This run uses the IHP SG13G2 PDK with a modified .lib file. The gates' delay, capacitance and power values were changed, so the results differ from those of the original IHP SG13G2. The other PDK files (.lef, .gds, wire RC) are unchanged.

### src/rtl/turn_pkg.sv
// Shared constants for the turn sequencer: FSM state encodings and default board size.
package turn_pkg;

  // 3-bit state encoding; the value 7 is unused and recovers to StInitial.
  localparam logic [2:0] StInitial = 3'd0;
  localparam logic [2:0] StChoice  = 3'd1;
  localparam logic [2:0] StPutWait = 3'd2;
  localparam logic [2:0] StWrite   = 3'd3;
  localparam logic [2:0] StCheck   = 3'd4;
  localparam logic [2:0] StChange  = 3'd5;
  localparam logic [2:0] StOver    = 3'd6;

  // 15x15 board.
  localparam int unsigned BoardCells = 225;

endpackage

### src/rtl/turn_sequencer_if.sv
// Control bundle between the turn sequencer and its front end / board / win-check datapath.
interface turn_sequencer_if #(
  parameter int unsigned PLAYER_W = 1,
  parameter int unsigned MOVE_W   = 8
);
  logic                put;
  logic                move_legal;
  logic                check_done;
  logic                check_win;
  logic                restart;
  logic [PLAYER_W-1:0] current_player;
  logic                change_able_read;
  logic                write_en;
  logic                check_req;
  logic                change_turn;
  logic                illegal_pulse;
  logic                timeout_pulse;
  logic                game_over;
  logic                draw;
  logic [PLAYER_W-1:0] winner;
  logic [MOVE_W-1:0]   move_count;

  // Environment side: front end, board and win checker.
  modport master (
    output put, move_legal, check_done, check_win, restart,
    input  current_player, change_able_read, write_en, check_req, change_turn,
    input  illegal_pulse, timeout_pulse, game_over, draw, winner, move_count
  );

  // Sequencer side.
  modport slave (
    input  put, move_legal, check_done, check_win, restart,
    output current_player, change_able_read, write_en, check_req, change_turn,
    output illegal_pulse, timeout_pulse, game_over, draw, winner, move_count
  );
endinterface

### src/rtl/turn_timer.sv
// Per-turn cycle counter with synchronous clear, count enable and expiry flag.
module turn_timer #(
  parameter int unsigned TURN_TIMEOUT = 0,
  parameter int unsigned TIMER_W      = 32
) (
  input  logic clock,
  input  logic resetn,
  input  logic clear_i,
  input  logic enable_i,
  output logic expire_o
);

  logic [TIMER_W-1:0] count_q, count_d;

  // Clear wins over enable; otherwise count up while enabled.
  always_comb begin
    count_d = count_q;
    if (clear_i) begin
      count_d = '0;
    end else if (enable_i) begin
      count_d = count_q + 1'b1;
    end
  end

  // Counter register.
  always_ff @(posedge clock or negedge resetn) begin
    if (!resetn) begin
      count_q <= '0;
    end else begin
      count_q <= count_d;
    end
  end

  // Expiry flags the last allowed cycle so the FSM can leave on that same cycle.
  generate
    if (TURN_TIMEOUT == 0) begin : g_no_timeout
      assign expire_o = 1'b0;
    end else begin : g_timeout
      assign expire_o = (count_q == TIMER_W'(TURN_TIMEOUT - 1));
    end
  endgenerate

endmodule

### src/rtl/turn_sequencer.sv
// N-player turn FSM: legality-gated board write, win-check handshake, per-turn timeout,
// move counting with draw detection and a terminal game-over state with restart.
module turn_sequencer
  import turn_pkg::*;
#(
  parameter int unsigned NUM_PLAYERS  = 2,
  parameter int unsigned PLAYER_W     = $clog2(NUM_PLAYERS),
  parameter int unsigned MAX_MOVES    = BoardCells,
  parameter int unsigned MOVE_W       = $clog2(MAX_MOVES + 1),
  parameter int unsigned TURN_TIMEOUT = 0,
  parameter int unsigned TIMER_W      = 32
) (
  input logic             clock,
  input logic             resetn,
  turn_sequencer_if.slave seq_io
);

  logic [2:0]          state_q, state_d;
  logic [PLAYER_W-1:0] player_q, player_d;
  logic [PLAYER_W-1:0] winner_q, winner_d;
  logic [MOVE_W-1:0]   count_q, count_d;
  logic                draw_q, draw_d;
  logic                legal_q, legal_d;
  logic                timer_clear;
  logic                timer_en;
  logic                timer_expire;

  // Timer freezes on the cycle put is seen and throughout PUT_WAIT; an illegal
  // release resumes the same turn budget rather than restarting it.
  assign timer_clear = (state_q == StInitial) || (state_q == StChange);
  assign timer_en    = (state_q == StChoice) && !seq_io.put;

  turn_timer #(
    .TURN_TIMEOUT (TURN_TIMEOUT),
    .TIMER_W      (TIMER_W)
  ) u_timer (
    .clock    (clock),
    .resetn   (resetn),
    .clear_i  (timer_clear),
    .enable_i (timer_en),
    .expire_o (timer_expire)
  );

  // Next-state and datapath-register update.
  always_comb begin
    state_d  = state_q;
    player_d = player_q;
    winner_d = winner_q;
    count_d  = count_q;
    draw_d   = draw_q;
    legal_d  = legal_q;
    case (state_q)
      StInitial: begin
        legal_d = 1'b0;
        state_d = StChoice;
      end
      StChoice: begin
        legal_d = seq_io.move_legal;
        if (seq_io.put) begin
          state_d = StPutWait;
        end else if (timer_expire) begin
          state_d = StChange;
        end
      end
      StPutWait: begin
        if (!seq_io.put) begin
          state_d = legal_q ? StWrite : StChoice;
        end
      end
      StWrite: begin
        if (count_q != MOVE_W'(MAX_MOVES)) begin
          count_d = count_q + 1'b1;
        end
        state_d = StCheck;
      end
      StCheck: begin
        if (seq_io.check_done) begin
          // A win on the final move beats the draw.
          if (seq_io.check_win) begin
            state_d  = StOver;
            winner_d = player_q;
            draw_d   = 1'b0;
          end else if (count_q == MOVE_W'(MAX_MOVES)) begin
            state_d = StOver;
            draw_d  = 1'b1;
          end else begin
            state_d = StChange;
          end
        end
      end
      StChange: begin
        player_d = (player_q == PLAYER_W'(NUM_PLAYERS - 1)) ? '0 : player_q + 1'b1;
        state_d  = StChoice;
      end
      StOver: begin
        if (seq_io.restart) begin
          state_d  = StInitial;
          player_d = '0;
          count_d  = '0;
          winner_d = '0;
          draw_d   = 1'b0;
        end
      end
      default: state_d = StInitial;
    endcase
  end

  // State and datapath registers.
  always_ff @(posedge clock or negedge resetn) begin
    if (!resetn) begin
      state_q  <= StInitial;
      player_q <= '0;
      winner_q <= '0;
      count_q  <= '0;
      draw_q   <= 1'b0;
      legal_q  <= 1'b0;
    end else begin
      state_q  <= state_d;
      player_q <= player_d;
      winner_q <= winner_d;
      count_q  <= count_d;
      draw_q   <= draw_d;
      legal_q  <= legal_d;
    end
  end

  // Moore strobes from the state register; the two event pulses also qualify on inputs.
  always_comb begin
    seq_io.change_able_read = (state_q == StChoice);
    seq_io.write_en         = (state_q == StWrite);
    seq_io.check_req        = (state_q == StCheck);
    seq_io.change_turn      = (state_q == StChange);
    seq_io.game_over        = (state_q == StOver);
    seq_io.illegal_pulse    = (state_q == StPutWait) && !seq_io.put && !legal_q;
    seq_io.timeout_pulse    = (state_q == StChoice) && !seq_io.put && timer_expire;
    seq_io.current_player   = player_q;
    seq_io.winner           = winner_q;
    seq_io.draw             = draw_q;
    seq_io.move_count       = count_q;
  end

endmodule
### src/flat_wrapper.sv
// flat-port wrapper written by rule: the top's interface ports become plain ports
module turn_sequencer_flat import turn_pkg::*;
#(
  parameter int unsigned NUM_PLAYERS  = 2,
  parameter int unsigned PLAYER_W     = $clog2(NUM_PLAYERS),
  parameter int unsigned MAX_MOVES    = BoardCells,
  parameter int unsigned MOVE_W       = $clog2(MAX_MOVES + 1),
  parameter int unsigned TURN_TIMEOUT = 0,
  parameter int unsigned TIMER_W      = 32
)
  (clock, resetn, seq_io_put, seq_io_move_legal, seq_io_check_done, seq_io_check_win, seq_io_restart, seq_io_current_player, seq_io_change_able_read, seq_io_write_en, seq_io_check_req, seq_io_change_turn, seq_io_illegal_pulse, seq_io_timeout_pulse, seq_io_game_over, seq_io_draw, seq_io_winner, seq_io_move_count);
  turn_sequencer_if #(.PLAYER_W(PLAYER_W), .MOVE_W(MOVE_W)) seq_io_i ();
  input logic clock;
  input logic resetn;
  input wire logic [$bits(seq_io_i.put)-1:0] seq_io_put;
  input wire logic [$bits(seq_io_i.move_legal)-1:0] seq_io_move_legal;
  input wire logic [$bits(seq_io_i.check_done)-1:0] seq_io_check_done;
  input wire logic [$bits(seq_io_i.check_win)-1:0] seq_io_check_win;
  input wire logic [$bits(seq_io_i.restart)-1:0] seq_io_restart;
  output wire logic [$bits(seq_io_i.current_player)-1:0] seq_io_current_player;
  output wire logic [$bits(seq_io_i.change_able_read)-1:0] seq_io_change_able_read;
  output wire logic [$bits(seq_io_i.write_en)-1:0] seq_io_write_en;
  output wire logic [$bits(seq_io_i.check_req)-1:0] seq_io_check_req;
  output wire logic [$bits(seq_io_i.change_turn)-1:0] seq_io_change_turn;
  output wire logic [$bits(seq_io_i.illegal_pulse)-1:0] seq_io_illegal_pulse;
  output wire logic [$bits(seq_io_i.timeout_pulse)-1:0] seq_io_timeout_pulse;
  output wire logic [$bits(seq_io_i.game_over)-1:0] seq_io_game_over;
  output wire logic [$bits(seq_io_i.draw)-1:0] seq_io_draw;
  output wire logic [$bits(seq_io_i.winner)-1:0] seq_io_winner;
  output wire logic [$bits(seq_io_i.move_count)-1:0] seq_io_move_count;
  assign seq_io_i.put = seq_io_put;
  assign seq_io_i.move_legal = seq_io_move_legal;
  assign seq_io_i.check_done = seq_io_check_done;
  assign seq_io_i.check_win = seq_io_check_win;
  assign seq_io_i.restart = seq_io_restart;
  assign seq_io_current_player = seq_io_i.current_player;
  assign seq_io_change_able_read = seq_io_i.change_able_read;
  assign seq_io_write_en = seq_io_i.write_en;
  assign seq_io_check_req = seq_io_i.check_req;
  assign seq_io_change_turn = seq_io_i.change_turn;
  assign seq_io_illegal_pulse = seq_io_i.illegal_pulse;
  assign seq_io_timeout_pulse = seq_io_i.timeout_pulse;
  assign seq_io_game_over = seq_io_i.game_over;
  assign seq_io_draw = seq_io_i.draw;
  assign seq_io_winner = seq_io_i.winner;
  assign seq_io_move_count = seq_io_i.move_count;
  turn_sequencer #(.NUM_PLAYERS(NUM_PLAYERS), .PLAYER_W(PLAYER_W), .MAX_MOVES(MAX_MOVES), .MOVE_W(MOVE_W), .TURN_TIMEOUT(TURN_TIMEOUT), .TIMER_W(TIMER_W)) u_core (.clock(clock), .resetn(resetn), .seq_io(seq_io_i));
endmodule
### config.mk
export PLATFORM = ihp-sg13g2
export DESIGN_NAME = turn_sequencer_flat
export DESIGN_NICKNAME = d
export VERILOG_FILES = /design/src/rtl/turn_pkg.sv /design/src/rtl/turn_sequencer_if.sv /design/src/rtl/turn_timer.sv /design/src/rtl/turn_sequencer.sv /design/src/flat_wrapper.sv
export SDC_FILE = /design/constraint.sdc
export NUM_CORES = 1
export LEC_CHECK = 0
export ABC_AREA = 1
export ABC_CLOCK_PERIOD_IN_PS = 2270
export BUFFER_PORTS_ARGS = -buffer_cell sg13g2_buf_1
export CAP_MARGIN = 5
export CORE_MARGIN = 18
export CORE_UTILIZATION = 30
export DETAILED_ROUTE_END_ITERATION = 10
export GPL_TIMING_DRIVEN = 1
export HOLD_SLACK_MARGIN = 0.03
export LIB_FILES = /design/modified/sg13g2_stdcell_typ_1p20V_25C.lib
export SETUP_SLACK_MARGIN = 0.3
export SKIP_LAST_GASP = 1
export SLEW_MARGIN = 40
export SYNTH_ARGS = -nofsm -noshare
export SYNTH_HDL_FRONTEND = slang
export SYNTH_SLANG_ARGS = --single-unit
### constraint.sdc
create_clock -name clock -period 2.27 [get_ports clock]
set_input_delay 0.3405 -clock clock [delete_from_list [all_inputs] [get_ports clock]]
set_output_delay 0.3405 -clock clock [all_outputs]
set_load 0.02 [all_outputs]
### ihp-sg13g2_excerpts/config.mk
# From ihp-sg13g2/config.mk (excerpt)
# A value set with ?= is a default, which the design's own settings replace.
export DONT_USE_CELLS += \
sg13g2_lgcp_1 \
sg13g2_sighold \
sg13g2_slgcp_1 \
sg13g2_dfrbp_2
export MIN_ROUTING_LAYER    ?= Metal2
export MAX_ROUTING_LAYER    ?= Metal5
### ihp-sg13g2_excerpts/tech.lef
# From ihp-sg13g2/lef/sg13g2_tech.lef (excerpt)
LAYER Metal1
  TYPE ROUTING ;
  DIRECTION HORIZONTAL ;
  PITCH 0.42 ;
  WIDTH 0.16 ;
END Metal1
LAYER Metal2
  TYPE ROUTING ;
  DIRECTION VERTICAL ;
  PITCH 0.48 ;
  WIDTH 0.20 ;
END Metal2
LAYER Metal3
  TYPE ROUTING ;
  DIRECTION HORIZONTAL ;
  PITCH 0.42 ;
  WIDTH 0.20 ;
END Metal3
LAYER Metal4
  TYPE ROUTING ;
  DIRECTION VERTICAL ;
  PITCH 0.48 ;
  WIDTH 0.20 ;
END Metal4
LAYER Metal5
  TYPE ROUTING ;
  DIRECTION HORIZONTAL ;
  PITCH 0.42 ;
  WIDTH 0.20 ;
END Metal5
# From ihp-sg13g2/lef/sg13g2_stdcell.lef (excerpt)
SITE CoreSite
  CLASS CORE ;
  SIZE 0.48 BY 3.78 ;
END CoreSite
### ihp-sg13g2_excerpts/setRC.tcl
# From ihp-sg13g2/setRC.tcl (excerpt)
# kohm/um and pF/um, for estimates until the routed wires are extracted.
set_layer_rc -layer Metal2 -resistance 2.53519E-03 -capacitance 1.69121E-04
set_layer_rc -layer Metal3 -resistance 1.54329E-03 -capacitance 1.82832E-04
set_layer_rc -layer Metal4 -resistance 6.31424E-04 -capacitance 1.66454E-04
set_layer_rc -layer Metal5 -resistance 6.84051E-04 -capacitance 8.57431E-05
set_wire_rc -signal -resistance 2.07259E-03 -capacitance 1.73072E-04
set_wire_rc -clock -resistance 2.48603E-03 -capacitance 1.44812E-04
### ihp-sg13g2_excerpts/modified/cells.lib
/* modified .lib: these are not the original PDK's values */
/* Excerpt of the modified library that the flow read. Cells: for some kinds of gate, the type with
   the most total area after synthesis of the first run. It also covers part of the worst setup path
   after synthesis of the first run. Some of that path's arcs have their delay table, with only the
   index points near the path's slews and loads. Further tables are examples, with their first few
   index points only. Other cells, attributes and tables are omitted. */
/* /design/modified/sg13g2_stdcell_typ_1p20V_25C.lib (modified) */
library (sg13g2_stdcell_typ_1p20V_25C) {
  delay_model : table_lookup;
  capacitive_load_unit (1,pf);
  leakage_power_unit : "1pW";
  time_unit : "1ns";
  voltage_unit : "1V";
  input_threshold_pct_fall : 50;
  input_threshold_pct_rise : 50;
  nom_voltage : 1.2;
  output_threshold_pct_fall : 50;
  output_threshold_pct_rise : 50;
  slew_lower_threshold_pct_fall : 20;
  slew_lower_threshold_pct_rise : 20;
  slew_upper_threshold_pct_fall : 80;
  slew_upper_threshold_pct_rise : 80;
  power_lut_template (POWER_7x7ds1) {
    variable_1 : input_transition_time;
    variable_2 : total_output_net_capacitance;
  }
  lu_table_template (TIMING_DELAY_7x7ds1) {
    variable_1 : input_net_transition;
    variable_2 : total_output_net_capacitance;
  }
  power_lut_template (passive_POWER_7x1ds1) {
    variable_1 : input_transition_time;
  }
  cell (sg13g2_a21oi_1) {
    area : 9.072;
    cell_leakage_power : 186.598;
    pin (Y) {
      direction : "output";
      function : "!((A1*A2)+B1)";
      max_capacitance : 0.3;
      timing () {
        related_pin : "A1";
        timing_sense : negative_unate;
        timing_type : combinational;
        cell_rise (TIMING_DELAY_7x7ds1) {
          index_1 ("0.0186, 0.0966, 0.174");
          index_2 ("0.001, 0.0234");
          values ( \
            "0.0403428, 0.153685", \
            "0.0624771, 0.181599", \
            "0.0745935, 0.205069" \
          );
        }
      }
    }
    pin (A1) {
      direction : "input";
      capacitance : 0.00328517;
    }
    pin (A2) {
      direction : "input";
      capacitance : 0.00332394;
    }
    pin (B1) {
      direction : "input";
      capacitance : 0.00313734;
    }
  }
  cell (sg13g2_buf_8) {
    area : 23.5872;
    cell_leakage_power : 928.205;
    pin (X) {
      direction : "output";
      function : "A";
      max_capacitance : 2.4;
      timing () {
        related_pin : "A";
        timing_sense : positive_unate;
        timing_type : combinational;
        cell_rise (TIMING_DELAY_7x7ds1) {
          index_1 ("0.0186, 0.0966");
          index_2 ("0.001, 0.1872");
          values ( \
            "0.0553117, 0.127424", \
            "0.0927417, 0.166018" \
          );
        }
      }
    }
    pin (A) {
      direction : "input";
      capacitance : 0.0101933;
    }
  }
  cell (sg13g2_dfrbpq_1) {
    area : 48.9888;
    cell_leakage_power : 648.355;
    pin (Q) {
      direction : "output";
      function : "IQ";
      max_capacitance : 0.3;
      timing () {
        related_pin : "CLK";
        timing_sense : non_unate;
        timing_type : rising_edge;
        cell_rise (TIMING_DELAY_7x7ds1) {
          index_1 ("0.0186, 0.0966");
          index_2 ("0.001, 0.0234");
          values ( \
            "0.12505, 0.177245", \
            "0.155106, 0.207762" \
          );
        }
      }
    }
    pin (CLK) {
      direction : "input";
      capacitance : 0.00318513;
      internal_power () {
        rise_power (passive_POWER_7x1ds1) {
          index_1 ("0.0186, 0.0966, 0.174");
          values ( \
            "0.0146922, 0.0141785, 0.0142136" \
          );
        }
      }
    }
    pin (D) {
      direction : "input";
      capacitance : 0.00163256;
    }
    pin (RESET_B) {
      direction : "input";
      capacitance : 0.00584966;
    }
    ff (IQ,IQN) {
      clear : "RESET_B'";
      clocked_on : "CLK";
      next_state : "D";
    }
  }
  cell (sg13g2_inv_1) {
    area : 5.4432;
    cell_leakage_power : 103.955;
    pin (Y) {
      direction : "output";
      function : "!(A)";
      max_capacitance : 0.3;
      timing () {
        related_pin : "A";
        timing_sense : negative_unate;
        timing_type : combinational;
        cell_fall (TIMING_DELAY_7x7ds1) {
          index_1 ("0.0186, 0.0966, 0.174, 0.3294");
          index_2 ("0.001, 0.0234");
          values ( \
            "0.0145152, 0.0526682", \
            "0.0289695, 0.0860305", \
            "0.036797, 0.110883", \
            "0.0466967, 0.148073" \
          );
        }
      }
      internal_power () {
        related_pin : "A";
        rise_power (POWER_7x7ds1) {
          index_1 ("0.0186, 0.0966");
          index_2 ("0.001, 0.0234");
          values ( \
            "0.00135135, 0.00173775", \
            "0.00135095, 0.00152266" \
          );
        }
      }
    }
    pin (A) {
      direction : "input";
      capacitance : 0.00306817;
    }
  }
  cell (sg13g2_nand2_1) {
    area : 7.2576;
    cell_leakage_power : 95.0574;
    pin (Y) {
      direction : "output";
      function : "!(A*B)";
      max_capacitance : 0.3;
      timing () {
        related_pin : "A";
        timing_sense : negative_unate;
        timing_type : combinational;
        cell_rise (TIMING_DELAY_7x7ds1) {
          index_1 ("0.0186, 0.0966, 0.174");
          index_2 ("0.001, 0.0234, 0.039");
          values ( \
            "0.0206734, 0.0790429, 0.118387", \
            "0.0397721, 0.117857, 0.158605", \
            "0.0493032, 0.14861, 0.194225" \
          );
        }
      }
    }
    pin (A) {
      direction : "input";
      capacitance : 0.00323224;
    }
    pin (B) {
      direction : "input";
      capacitance : 0.00333549;
    }
  }
  cell (sg13g2_nor2_1) {
    area : 7.2576;
    cell_leakage_power : 173.31;
    pin (Y) {
      direction : "output";
      function : "!(A+B)";
      max_capacitance : 0.3;
      internal_power () {
        related_pin : "B";
        rise_power (POWER_7x7ds1) {
          index_1 ("0.0186, 0.0966, 0.174");
          index_2 ("0.001, 0.0234");
          values ( \
            "0.00221144, 0.00262507", \
            "0.00212886, 0.0023743", \
            "0.00228141, 0.00235241" \
          );
        }
      }
    }
    pin (A) {
      direction : "input";
      capacitance : 0.003588;
    }
    pin (B) {
      direction : "input";
      capacitance : 0.00344449;
    }
  }
  cell (sg13g2_nor3_1) {
    area : 9.072;
    pin (Y) {
      direction : "output";
      function : "!(A+B+C)";
      max_capacitance : 0.3;
      timing () {
        related_pin : "C";
        timing_sense : negative_unate;
        timing_type : combinational;
        cell_rise (TIMING_DELAY_7x7ds1) {
          index_1 ("0.0186, 0.0966");
          index_2 ("0.001, 0.0234");
          values ( \
            "0.0357305, 0.166337", \
            "0.0519532, 0.185458" \
          );
        }
      }
    }
    pin (A) {
      direction : "input";
      capacitance : 0.00355296;
    }
    pin (B) {
      direction : "input";
      capacitance : 0.00356627;
    }
    pin (C) {
      direction : "input";
      capacitance : 0.00342054;
    }
  }
  cell (sg13g2_o21ai_1) {
    area : 9.072;
    cell_leakage_power : 234.284;
    pin (Y) {
      direction : "output";
      function : "!((A1+A2)*B1)";
      max_capacitance : 0.3;
      timing () {
        related_pin : "A1";
        timing_sense : negative_unate;
        timing_type : combinational;
        cell_rise (TIMING_DELAY_7x7ds1) {
          index_1 ("0.0186, 0.0966, 0.174");
          index_2 ("0.001, 0.0234, 0.039");
          values ( \
            "0.0441154, 0.147594, 0.218449", \
            "0.0629299, 0.168981, 0.240024", \
            "0.0751634, 0.187285, 0.258587" \
          );
        }
      }
    }
    pin (A1) {
      direction : "input";
      capacitance : 0.00310183;
    }
    pin (A2) {
      direction : "input";
      capacitance : 0.00307335;
    }
    pin (B1) {
      direction : "input";
      capacitance : 0.00295286;
    }
  }
  cell (sg13g2_tielo) {
    area : 7.2576;
    cell_leakage_power : 127.266;
    pin (L_LO) {
      direction : "output";
      function : "0";
    }
  }
}
Results with the modified .lib:
# Word level (Yosys, flattened, before mapping)
# Cells that the tools add are included.
[word_totals] elab_cells=60 ff_bits=15 in_bits=7 out_inout_bits=18
[classes] addsub=2 n_mux=22 n_eq_ne=15 n_reduce_logical=15
[op_table] operator="3-bit case mux with 6 select lines" count=1
[op_table] operator="8-bit 2-to-1 mux" count=2
[op_table] operator="8-bit case mux with 2 select lines" count=1
[op_table] operator="3-bit 2-to-1 mux" count=5
[op_table] operator="4-bit AND reduction" count=3
[op_table] operator="2-bit inequality test, second input constant" count=5
[op_table] operator="3-bit == test, second input constant" count=3
[op_table] operator="8-bit by 1-bit adder with 8-bit output, second input constant" count=1
[op_table] operator="8-bit == test, second input constant" count=1
[op_table] operator="8-bit inequality test, second input constant" count=1
[op_table] operator="1-bit case mux with 2 select lines" count=4
[op_table] operator="2-bit nonzero test" count=4
[op_table] operator="1-bit 2-to-1 mux" count=7
[op_table] operator="3-bit by 2-bit == test with 1-bit output, second input constant" count=2
[op_table] operator="2-bit 2-to-1 mux" count=2
[op_table] operator="3-bit by 1-bit == test with 1-bit output, second input constant" count=1
[op_table] operator="3-bit zero test" count=1
[op_table] operator="3-bit by 2-bit inequality test with 1-bit output, second input constant" count=1
[op_table] operator="3-bit AND reduction" count=1
[op_table] operator="1-bit logical AND" count=2
[op_table] operator="1-bit zero test" count=2
[op_table] operator="2-bit by 1-bit inequality test with 1-bit output, second input constant" count=1
[op_table] operator="2-bit AND reduction" count=1
[op_table] operator="2-bit OR reduction" count=1
[op_table] operator="1-bit adder, second input constant" count=1

# Longest topological paths before layout
# Gate-level depths: netlist of the first run.
[depth] word_depth=5 mapped_depth=9

# Cells and area by module
# A second synthesis of the first run with hierarchy kept.
[unflattened] hier_cells=139 hier_area_um2=1781.7
[modules_own_cells] mod="turn_sequencer" area_each_um2=1767.2 cells_per_inst=137 n_inst=1 seq_area_each_um2=734.8
[modules_own_cells] mod="turn_timer" area_each_um2=14.5 cells_per_inst=2 n_inst=1 seq_area_each_um2=0.0

# Worst setup path after synthesis of the first run
# No wires, ideal clock.
[synth_path] kind="register -> output" startpoint="register u_core.state_q[1]" endpoint="output seq_io_illegal_pulse" path_stages_with_launch=6 t_arrival_ps=519 slack_ps=1410 required_time_ps=1929 path_buffers=1 cell_sequence="dfrbpq_1 > buf_8 > inv_1 > nor3_1 > inv_1 > nor3_1"
[synth_between] elab_chain_len=3
[synth_lines] item="from (decl)" line_no="turn_sequencer.sv:18" rtl="logic [2:0] state_q, state_d;"
[synth_lines] item="from (signal assigned)" line_no="turn_sequencer.sv:111" rtl="state_q <= StInitial;"
[synth_lines] item="from (signal assigned)" line_no="turn_sequencer.sv:118" rtl="state_q <= state_d;"
[synth_lines] item="3-bit by 2-bit == test with 1-bit output" line_no="turn_sequencer.sv:134" rtl="seq_io.illegal_pulse = (state_q == StPutWait) && !seq_io.put && !legal_q;"
[synth_lines] item="1-bit logical AND (2 in a row)" line_no="turn_sequencer.sv:134"
[synth_lines] item="to (decl)" line_no="flat_wrapper.sv:25" rtl="output wire logic [$bits(seq_io_i.illegal_pulse)-1:0] seq_io_illegal_pulse;"
# No other way between the ends.

# Final worst setup path of the first run
# Ends and elaborated chain as after synthesis.

# Cells and area after synthesis of the first run, for the excerpt's cell types
[synth_cell_usage] lib_cell="dfrbpq_1" count=15 total_area_um2=734.8
[synth_cell_usage] lib_cell="nor2_1" count=38 total_area_um2=275.8
[synth_cell_usage] lib_cell="nor3_1" count=19 total_area_um2=172.4
[synth_cell_usage] lib_cell="inv_1" count=27 total_area_um2=147.0
[synth_cell_usage] lib_cell="o21ai_1" count=13 total_area_um2=117.9
[synth_cell_usage] lib_cell="nand2_1" count=12 total_area_um2=87.1
[synth_cell_usage] lib_cell="a21oi_1" count=3 total_area_um2=27.2
[synth_cell_usage] lib_cell="buf_8" count=1 total_area_um2=23.6
[synth_cell_usage] lib_cell="tielo" count=1 total_area_um2=7.3
[synth_cell_usage] lib_cell="types not in the excerpt (6)" count=19 total_area_um2=179.6
[synth_cell_usage] lib_cell="all cells" count=148 total_area_um2=1772.7

# Worst setup path after synthesis of the first run, arc by arc
# No wires, ideal clock.
[synth_path_start] kind="register -> output" launch_clock_arrival_ns=0.0000
[synth_path_arcs] lib_cell="dfrbpq_1" arc="CLK to Q" edge_in_out="rise to rise" input_transition_ns=0.0000 fanout=1 load_pF=0.0104 cell_delay_ns=0.1397
[synth_path_arcs] lib_cell="buf_8" arc="A to X" edge_in_out="rise to rise" input_transition_ns=0.0425 fanout=10 load_pF=0.0344 cell_delay_ns=0.0798
[synth_path_arcs] lib_cell="inv_1" arc="A to Y" edge_in_out="rise to fall" input_transition_ns=0.0312 fanout=2 load_pF=0.0069 cell_delay_ns=0.0278
[synth_path_arcs] lib_cell="nor3_1" arc="C to Y" edge_in_out="fall to rise" input_transition_ns=0.0218 fanout=3 load_pF=0.0099 cell_delay_ns=0.0884
[synth_path_arcs] lib_cell="inv_1" arc="A to Y" edge_in_out="rise to fall" input_transition_ns=0.1058 fanout=1 load_pF=0.0033 cell_delay_ns=0.0360
[synth_path_arcs] lib_cell="nor3_1" arc="C to Y" edge_in_out="fall to rise" input_transition_ns=0.0242 fanout=1 load_pF=0.0200 cell_delay_ns=0.1478
[synth_path_end] t_arrival_ns=0.5194 required_time_ns=1.9295 slack_ns=1.4100

Results with the modified .lib:
==> results.py, run 1 <==
metrics = {
    "power": {
        "swShare_pct": 33.12,
        "p_per_area_nw_per_um2": 709.1,
        "power.share.sequential_pct": 54.6,
        "p_int_uw": 957.2,
        "p_leak_uw": 0.5068,
        "power_frac_comb_pct": 34.7,
        "p_total_uw": 1432,
        "ir_drop_v": 0.004433,
        "p_clk_share_pct": 10.7,
        "p_sw_uw": 474.3,
    },
    "place": {
        "gp_congestion": 0.4999,
        "post-dp-hpwl_um": 2778,
        "dp_cells": 173,
        "port_buffers": 23,
    },
    "setup_path": {
        "r2r-start": "u_core.state_q[0]",
        "startpoint": "u_core.state_q[1]",
        "critPathRequiredTime_ns": 1.93,
        "endpoint_kind": "output port",
        "worstSetupPathType": "flip-flop to output port",
        "critPathLaunchType": "flip-flop",
        "worstPathArrival_ns": 0.94,
        "crit_fanout": 8,
    },
    "clocking": {
        "ctsResizeCount": 0,
        "clkSlewWorstSetupHoldPaths_ns": 0.04,
        "clkSinkCount": 15,
        "cts-root-buf": "buf_4",
        "insertion_delay_ns": 0.19,
        "htreeDepth": 2,
        "cts_buffer_depth": 2,
        "cts_buffers": 5,
        "postCtsSetupRepairBufs": 0,
        "cts_tree": "built",
        "hold_buffers": 0,
    },
    "sta": {
        "rsz0062_at_grt": "no",
        "fin_tns_setup_ns": 0,
        "skew_ns": 0.004685,
        "fmax_ghz": 0.7793,
        "finalHoldViolations": 0,
        "report.final.slew_viol_count": 0,
        "slew_headroom_pct": 89.59,
        "drv_fanout": 0,
        "fin_crit_ns": 1.283,
        "worst_pin_slew_ns": 0.2610,
        "setup_viol_count_final": 0,
        "post-route-period-util_pct": 56.53,
    },
    "synth": {
        "syn_avg_cell_area_um2": 11.98,
        "netlist.area_leader.share_pct": 41.45,
        "syn_nets": 155,
        "netlist_area_um2": 1773,
        "yosysWarnings": 1,
        "synth.distinct_cells": 15,
        "synth_cells": 148,
        "yosysTopAreaCell": "dfrbpq_1",
        "yosysSeqAreaShare_pct": 41.45,
        "yosys-top-cells-area": "dfrbpq_1 41%, nor2_1 16%, nor3_1 9.7%, inv_1 8.3%, o21ai_1 6.7%",
        "yosys_register_bits": 15,
    },
    "die": {
        "die-area_um2": 12740,
        "core_um2": 5770,
        "start_util_pct": 30.72,
        "dieHeight_um": 112.9,
        "ios": 25,
        "die_width_um": 112.9,
        "tap-cell-count": 0,
        "core.rowCount": 20,
    },
    "global_route": {
        "grt_overflow": 0,
        "grt_max_degree": 9,
        "grt_usage_pct": 4.063,
        "antenna_found_initial": 0,
        "grt_pass1_wl_um": 5587,
        "grt_pass1_vias": 975,
    },
    "final_layout": {
        "antenna_cells": 0,
        "area.growth.synth_to_final_pct": 13.92,
        "drive_above_1_share_pct": 5.587,
        "fin_cells": 179,
        "fin_nets": 187,
    },
    "detailed_routing": {
        "wire_per_inst_um": 18.98,
        "ant_nets": 0,
        "drt-vias-per-instance": 5.151,
        "routed_wl_um": 3397,
        "drtIter0Drc": 79,
        "vias": 922,
        "remaining_drc_errors": 0,
        "drt_pass1_iterations": 4,
    },
    "hold_path": {
        "hold_start": "u_core.seq_io.winner",
        "hold_class": "flip-flop to flip-flop",
    },
    "status": {
        "status": "complete, no violations",
    },
    "run": {
        "max_cap_viol_count": 0,
    },
}
## placed cells by master (no fill, tap or decap)
master	instances
nor2_1	38
inv_1	27
buf_1	27
nor3_1	19
dfrbpq_1	15
o21ai_1	13
nand2_1	12
nor2b_1	10
buf_4	5
nand3_1	4
a21oi_1	3
nor2_2	2
inv_4	1
nor2b_2	1
tielo	1
buf_2	1
## critical path, cell delays in order (launching register included)
cell,delay (ns)
dfrbpq_1,0.16
buf_1,0.17
inv_1,0.06
nor3_1,0.14
inv_1,0.04
nor3_1,0.05
buf_1,0.13
## path summary, 6_finish.rpt
| check | depth (start not counted) | endpoint | slack [ns] |
|---|---|---|---|
| worst max-delay path | 6 | seq_io_illegal_pulse | 0.99 |
| max in group asynchronous | 2 | u_core.seq_io.move_count[4] | 1.46 |
| worst min-delay path | 2 | u_core.seq_io.winner | 0.23 |
| worst max register to register | 9 | u_core.seq_io.move_count[5] | 1.23 |
| min in group asynchronous | 1 | u_core.seq_io.current_player | 0.51 |
| worst min register to register | 2 | u_core.seq_io.winner | 0.23 |
## synth_stat cells (all sizes together)
master,instances
a21oi,3
nor3,19
nand3,4
dfrbpq,15
buf,2
nor2,40
nor2b,11
inv,28
o21ai,13
tielo,1
nand2,12
## area by class of cell
type | instances | area (um^2)
inverters | 28 | 157.9
multi-input cells | 102 | 841.9
flip-flops and latches | 15 | 734.8
tie cells | 1 | 7.258
clock buffers | 6 | 81.65
repair buffers | 27 | 196.0
fillers | 402 | 3750
## metrics by stage
| step | cell area [um^2] | util (%) | setup WS, ns | hold WS, ns |
|---|---|---|---|---|
| 2_1_floorplan | 1773 | - | 1.410 | 0.2249 |
| 3_3_place_gp | 1938 | 33.58 | 1.203 | 0.2235 |
| 3_5_place_dp | 1938 | 33.58 | 1.204 | 0.2316 |
| 4_1_cts | 2019 | 35.00 | 0.9838 | 0.2390 |
| 5_1_grt | 2019 | 35.00 | 0.8774 | 0.2531 |
| 6_report | 2019 | 35.00 | 0.9867 | 0.2336 |
## registers in the layout, summed over array words and instances (netlist names)
register                      cells
u_core.seq_io.move_count          8
u_core.state_q                    3
u_core.legal_q                    1
u_core.seq_io.current_player      1
u_core.seq_io.draw                1
u_core.seq_io.winner              1
## power groups by stage
stage | logic (uW) | registers, uW | clock network [uW]
2_1_floorplan | 337 | 816 | 0
3_3_place_gp | 505 | 787 | 0
3_5_place_dp | 503 | 788 | 0
4_1_cts | 505 | 784 | 157
5_1_grt | 563 | 797 | 171
6_report | 497 | 782 | 154
## routing by layer
layer   vias up  routed length [um]  track usage, %
Metal5        -                   0               0
Metal4        0                  40               0
Metal3       13                1633           6.734
Metal2      374                1723           9.893
Metal1      535                   -               -
## cells by family after synthesis
group / count (synthesis) / share of synthesized area (%)
other: 1 / 0.4094
AOI/OAI and AO/OA: 16 / 8.188
buffers and inverters: 30 / 10.64
DFF: 15 / 41.45
and+or+nand+nor: 86 / 39.30
Power figures use the tool's default switching activity.
==> run 2: changes to the inputs <==
--- a/config.mk
+++ b/config.mk
@@ -6,7 +6,7 @@
 export NUM_CORES = 1
 export LEC_CHECK = 0
 export ABC_AREA = 1
-export ABC_CLOCK_PERIOD_IN_PS = 2270
+export ABC_CLOCK_PERIOD_IN_PS = 1000
 export BUFFER_PORTS_ARGS = -buffer_cell sg13g2_buf_1
 export CAP_MARGIN = 5
 export CORE_MARGIN = 18
==> constraint.sdc (replaced) <==
create_clock -name clock -period 1 [get_ports clock]
set_input_delay 0.15 -clock clock [delete_from_list [all_inputs] [get_ports clock]]
set_output_delay 0.15 -clock clock [all_outputs]
set_load 0.02 [all_outputs]
Results with the modified .lib:
==> results.py, run 2 (synthesis gave the netlist of run 1 again) <==
metrics = {
    "sta": {
        "worst_pin_slew_ns": 0.2481,
        "fmax_ghz": 1.168,
        "post-route-period-util_pct": 85.59,
        "report.final.slew_viol_count": 0,
        "skew_ns": 0.009979,
        "fin_crit_ns": 0.8559,
        "rsz0062_at_grt": "yes",
        "setup_viol_count_final": 0,
        "finalHoldViolations": 0,
        "fin_tns_setup_ns": 0,
        "drv_fanout": 0,
        "fin_hold_ws_ns": 0.1042,
        "slew_headroom_pct": 90.11,
    },
    "place": {
        "gp_congestion": 0.4940,
        "port_buffers": 23,
        "dpl_cell_area_um2": 1969,
        "post-dp-hpwl_um": 2754,
    },
    "die": {
        "core_um2": 5770,
        "dieHeight_um": 112.9,
        "tap-cell-count": 0,
        "die_width_um": 112.9,
        "core.rowCount": 20,
        "start_util_pct": 30.72,
        "ios": 25,
        "die-area_um2": 12740,
    },
    "detailed_routing": {
        "vias": 1119,
        "wl_metal2_um": 2153,
        "routed_wl_um": 4324,
        "metal3_length_um": 1830,
        "ant_nets": 0,
        "routed.top_layer": "Metal4",
        "wl_metal4_um": 341,
        "wire_per_inst_um": 20.89,
        "drt-vias-per-instance": 5.406,
        "remaining_drc_errors": 0,
        "drtIter0Drc": 80,
        "drt_pass1_iterations": 4,
    },
    "global_route": {
        "grt_usage_pct": 4.880,
        "grt_overflow": 0,
        "antenna_found_initial": 0,
        "grt_pass1_wl_um": 6732,
        "grt_max_degree": 9,
        "grt_pass1_vias": 1069,
    },
    "setup_path": {
        "reg2regPathDepth": 8,
        "critical_path.top_delay_family": "buffers and inverters",
        "critPathLaunchType": "flip-flop",
        "r2r-start": "u_core.state_q[2]",
        "slowest_delay_ns": 0.19,
        "worst-path-buf-inv": 3,
        "worst-r2r-setup-slack_ns": 0.16,
        "endpoint": "seq_io_game_over",
        "startpoint": "u_core.state_q[1]",
        "critPathRequiredTime_ns": 0.85,
        "crit_fanout": 6,
        "slowest_stage": "dfrbpq_2",
        "path_depth": 4,
        "worstSetupPathType": "flip-flop to output port",
        "r2r-end": "u_core.seq_io.move_count[7]",
        "worstPathArrival_ns": 0.71,
        "crit_chain": "nand3_1 -> buf_1 -> inv_2 -> buf_8",
        "endpoint_kind": "output port",
    },
    "run": {
        "max_cap_viol_count": 0,
    },
    "final_layout": {
        "mostFrequentLayoutCells": "35 x buf_1, 30 x nor2_1, 23 x inv_1",
        "fill_cells": 390,
        "area.growth.synth_to_final_pct": 41.86,
        "utilization_pct": 43.58,
        "final_common_cell": "buf_1",
        "multi_input_area_um2": 936.2,
        "antenna_cells": 0,
        "largest_reg_flops": 8,
        "drive_above_1_share_pct": 27.54,
        "finalInstanceArea_um2": 2515,
        "fin_nets": 215,
        "seqCellArea_um2": 743.9,
    },
    "clocking": {
        "insertion_delay_ns": 0.19,
        "cts_tree": "built",
        "clkSlewWorstSetupHoldPaths_ns": 0.04,
        "cts_buffers": 5,
        "cts-root-buf": "buf_4",
        "htreeDepth": 2,
        "clkSinkCount": 15,
        "cts_buffer_depth": 2,
    },
    "status": {
        "status": "complete, no violations",
    },
    "power": {
        "ir_drop_v": 0.01301,
        "p_per_area_nw_per_um2": 1534,
        "p_total_uw": 3858,
        "p_leak_uw": 0.4401,
    },
    "hold_path": {
        "hold_class": "primary input to flip-flop",
    },
}
==> run 2: metrics by stage <==
step / instances / setup WS, ns
finish: 207 / 0.1441
global route: 207 / 0.08726
CTS: 201 / 0.1990
detailed placement: 176 / 0.1575
global placement: 176 / 0.1736
floorplan: 148 / 0.2527
==> run 2: worst min path at each step <==
stage | end | slack (ns) | from | cells after the start
floorplan | u_core.legal_q | 0.22 | u_core.legal_q | 2
global placement | u_core.seq_io.winner | 0.23 | u_core.seq_io.winner | 2
detailed placement | u_core.seq_io.winner | 0.22 | u_core.seq_io.winner | 2
CTS | u_core.legal_q | 0.1 | seq_io_move_legal | 3
global route | u_core.legal_q | 0.09 | seq_io_move_legal | 3
finish | u_core.legal_q | 0.10 | seq_io_move_legal | 3
==> run 2: worst min-delay path: stages <==
cell	delay [ns]
buf_1	0.05
nand2_1	0.03
nand2_1	0.04
==> run 2: report_power, final <==
part / internal, uW / total, uW / switching [uW]
clock network: 188 / 356 / 168
registers: 1610 / 1830 / 219
logic: 737 / 1670 / 936
total: 2530 / 3860 / 1320
==> run 2: layout make-up <==
cell class	count	area share (%)
multi-input cells	102	37.23
flip-flops and latches	15	29.58
repair buffers	55	23.09
inverters	28	6.566
clock buffers	6	3.247
tie cells	1	0.2886
==> run 2: timing repair <==
action,CTS,global route
pin swaps,8,5
gates cloned,0,0
setup buffers,19,6
resized for setup,41,12
hold buffers,0,0
endpoints found under the hold margin,0,0
endpoints found under the setup margin,20,23
==> run 2: per-layer routing <==
layer / track usage (%) / vias up
Metal2: 12.77 / 478
Metal3: 7.367 / 52
Metal1: - / 589
Metal5: 0 / -
Metal4: 0.07669 / 0
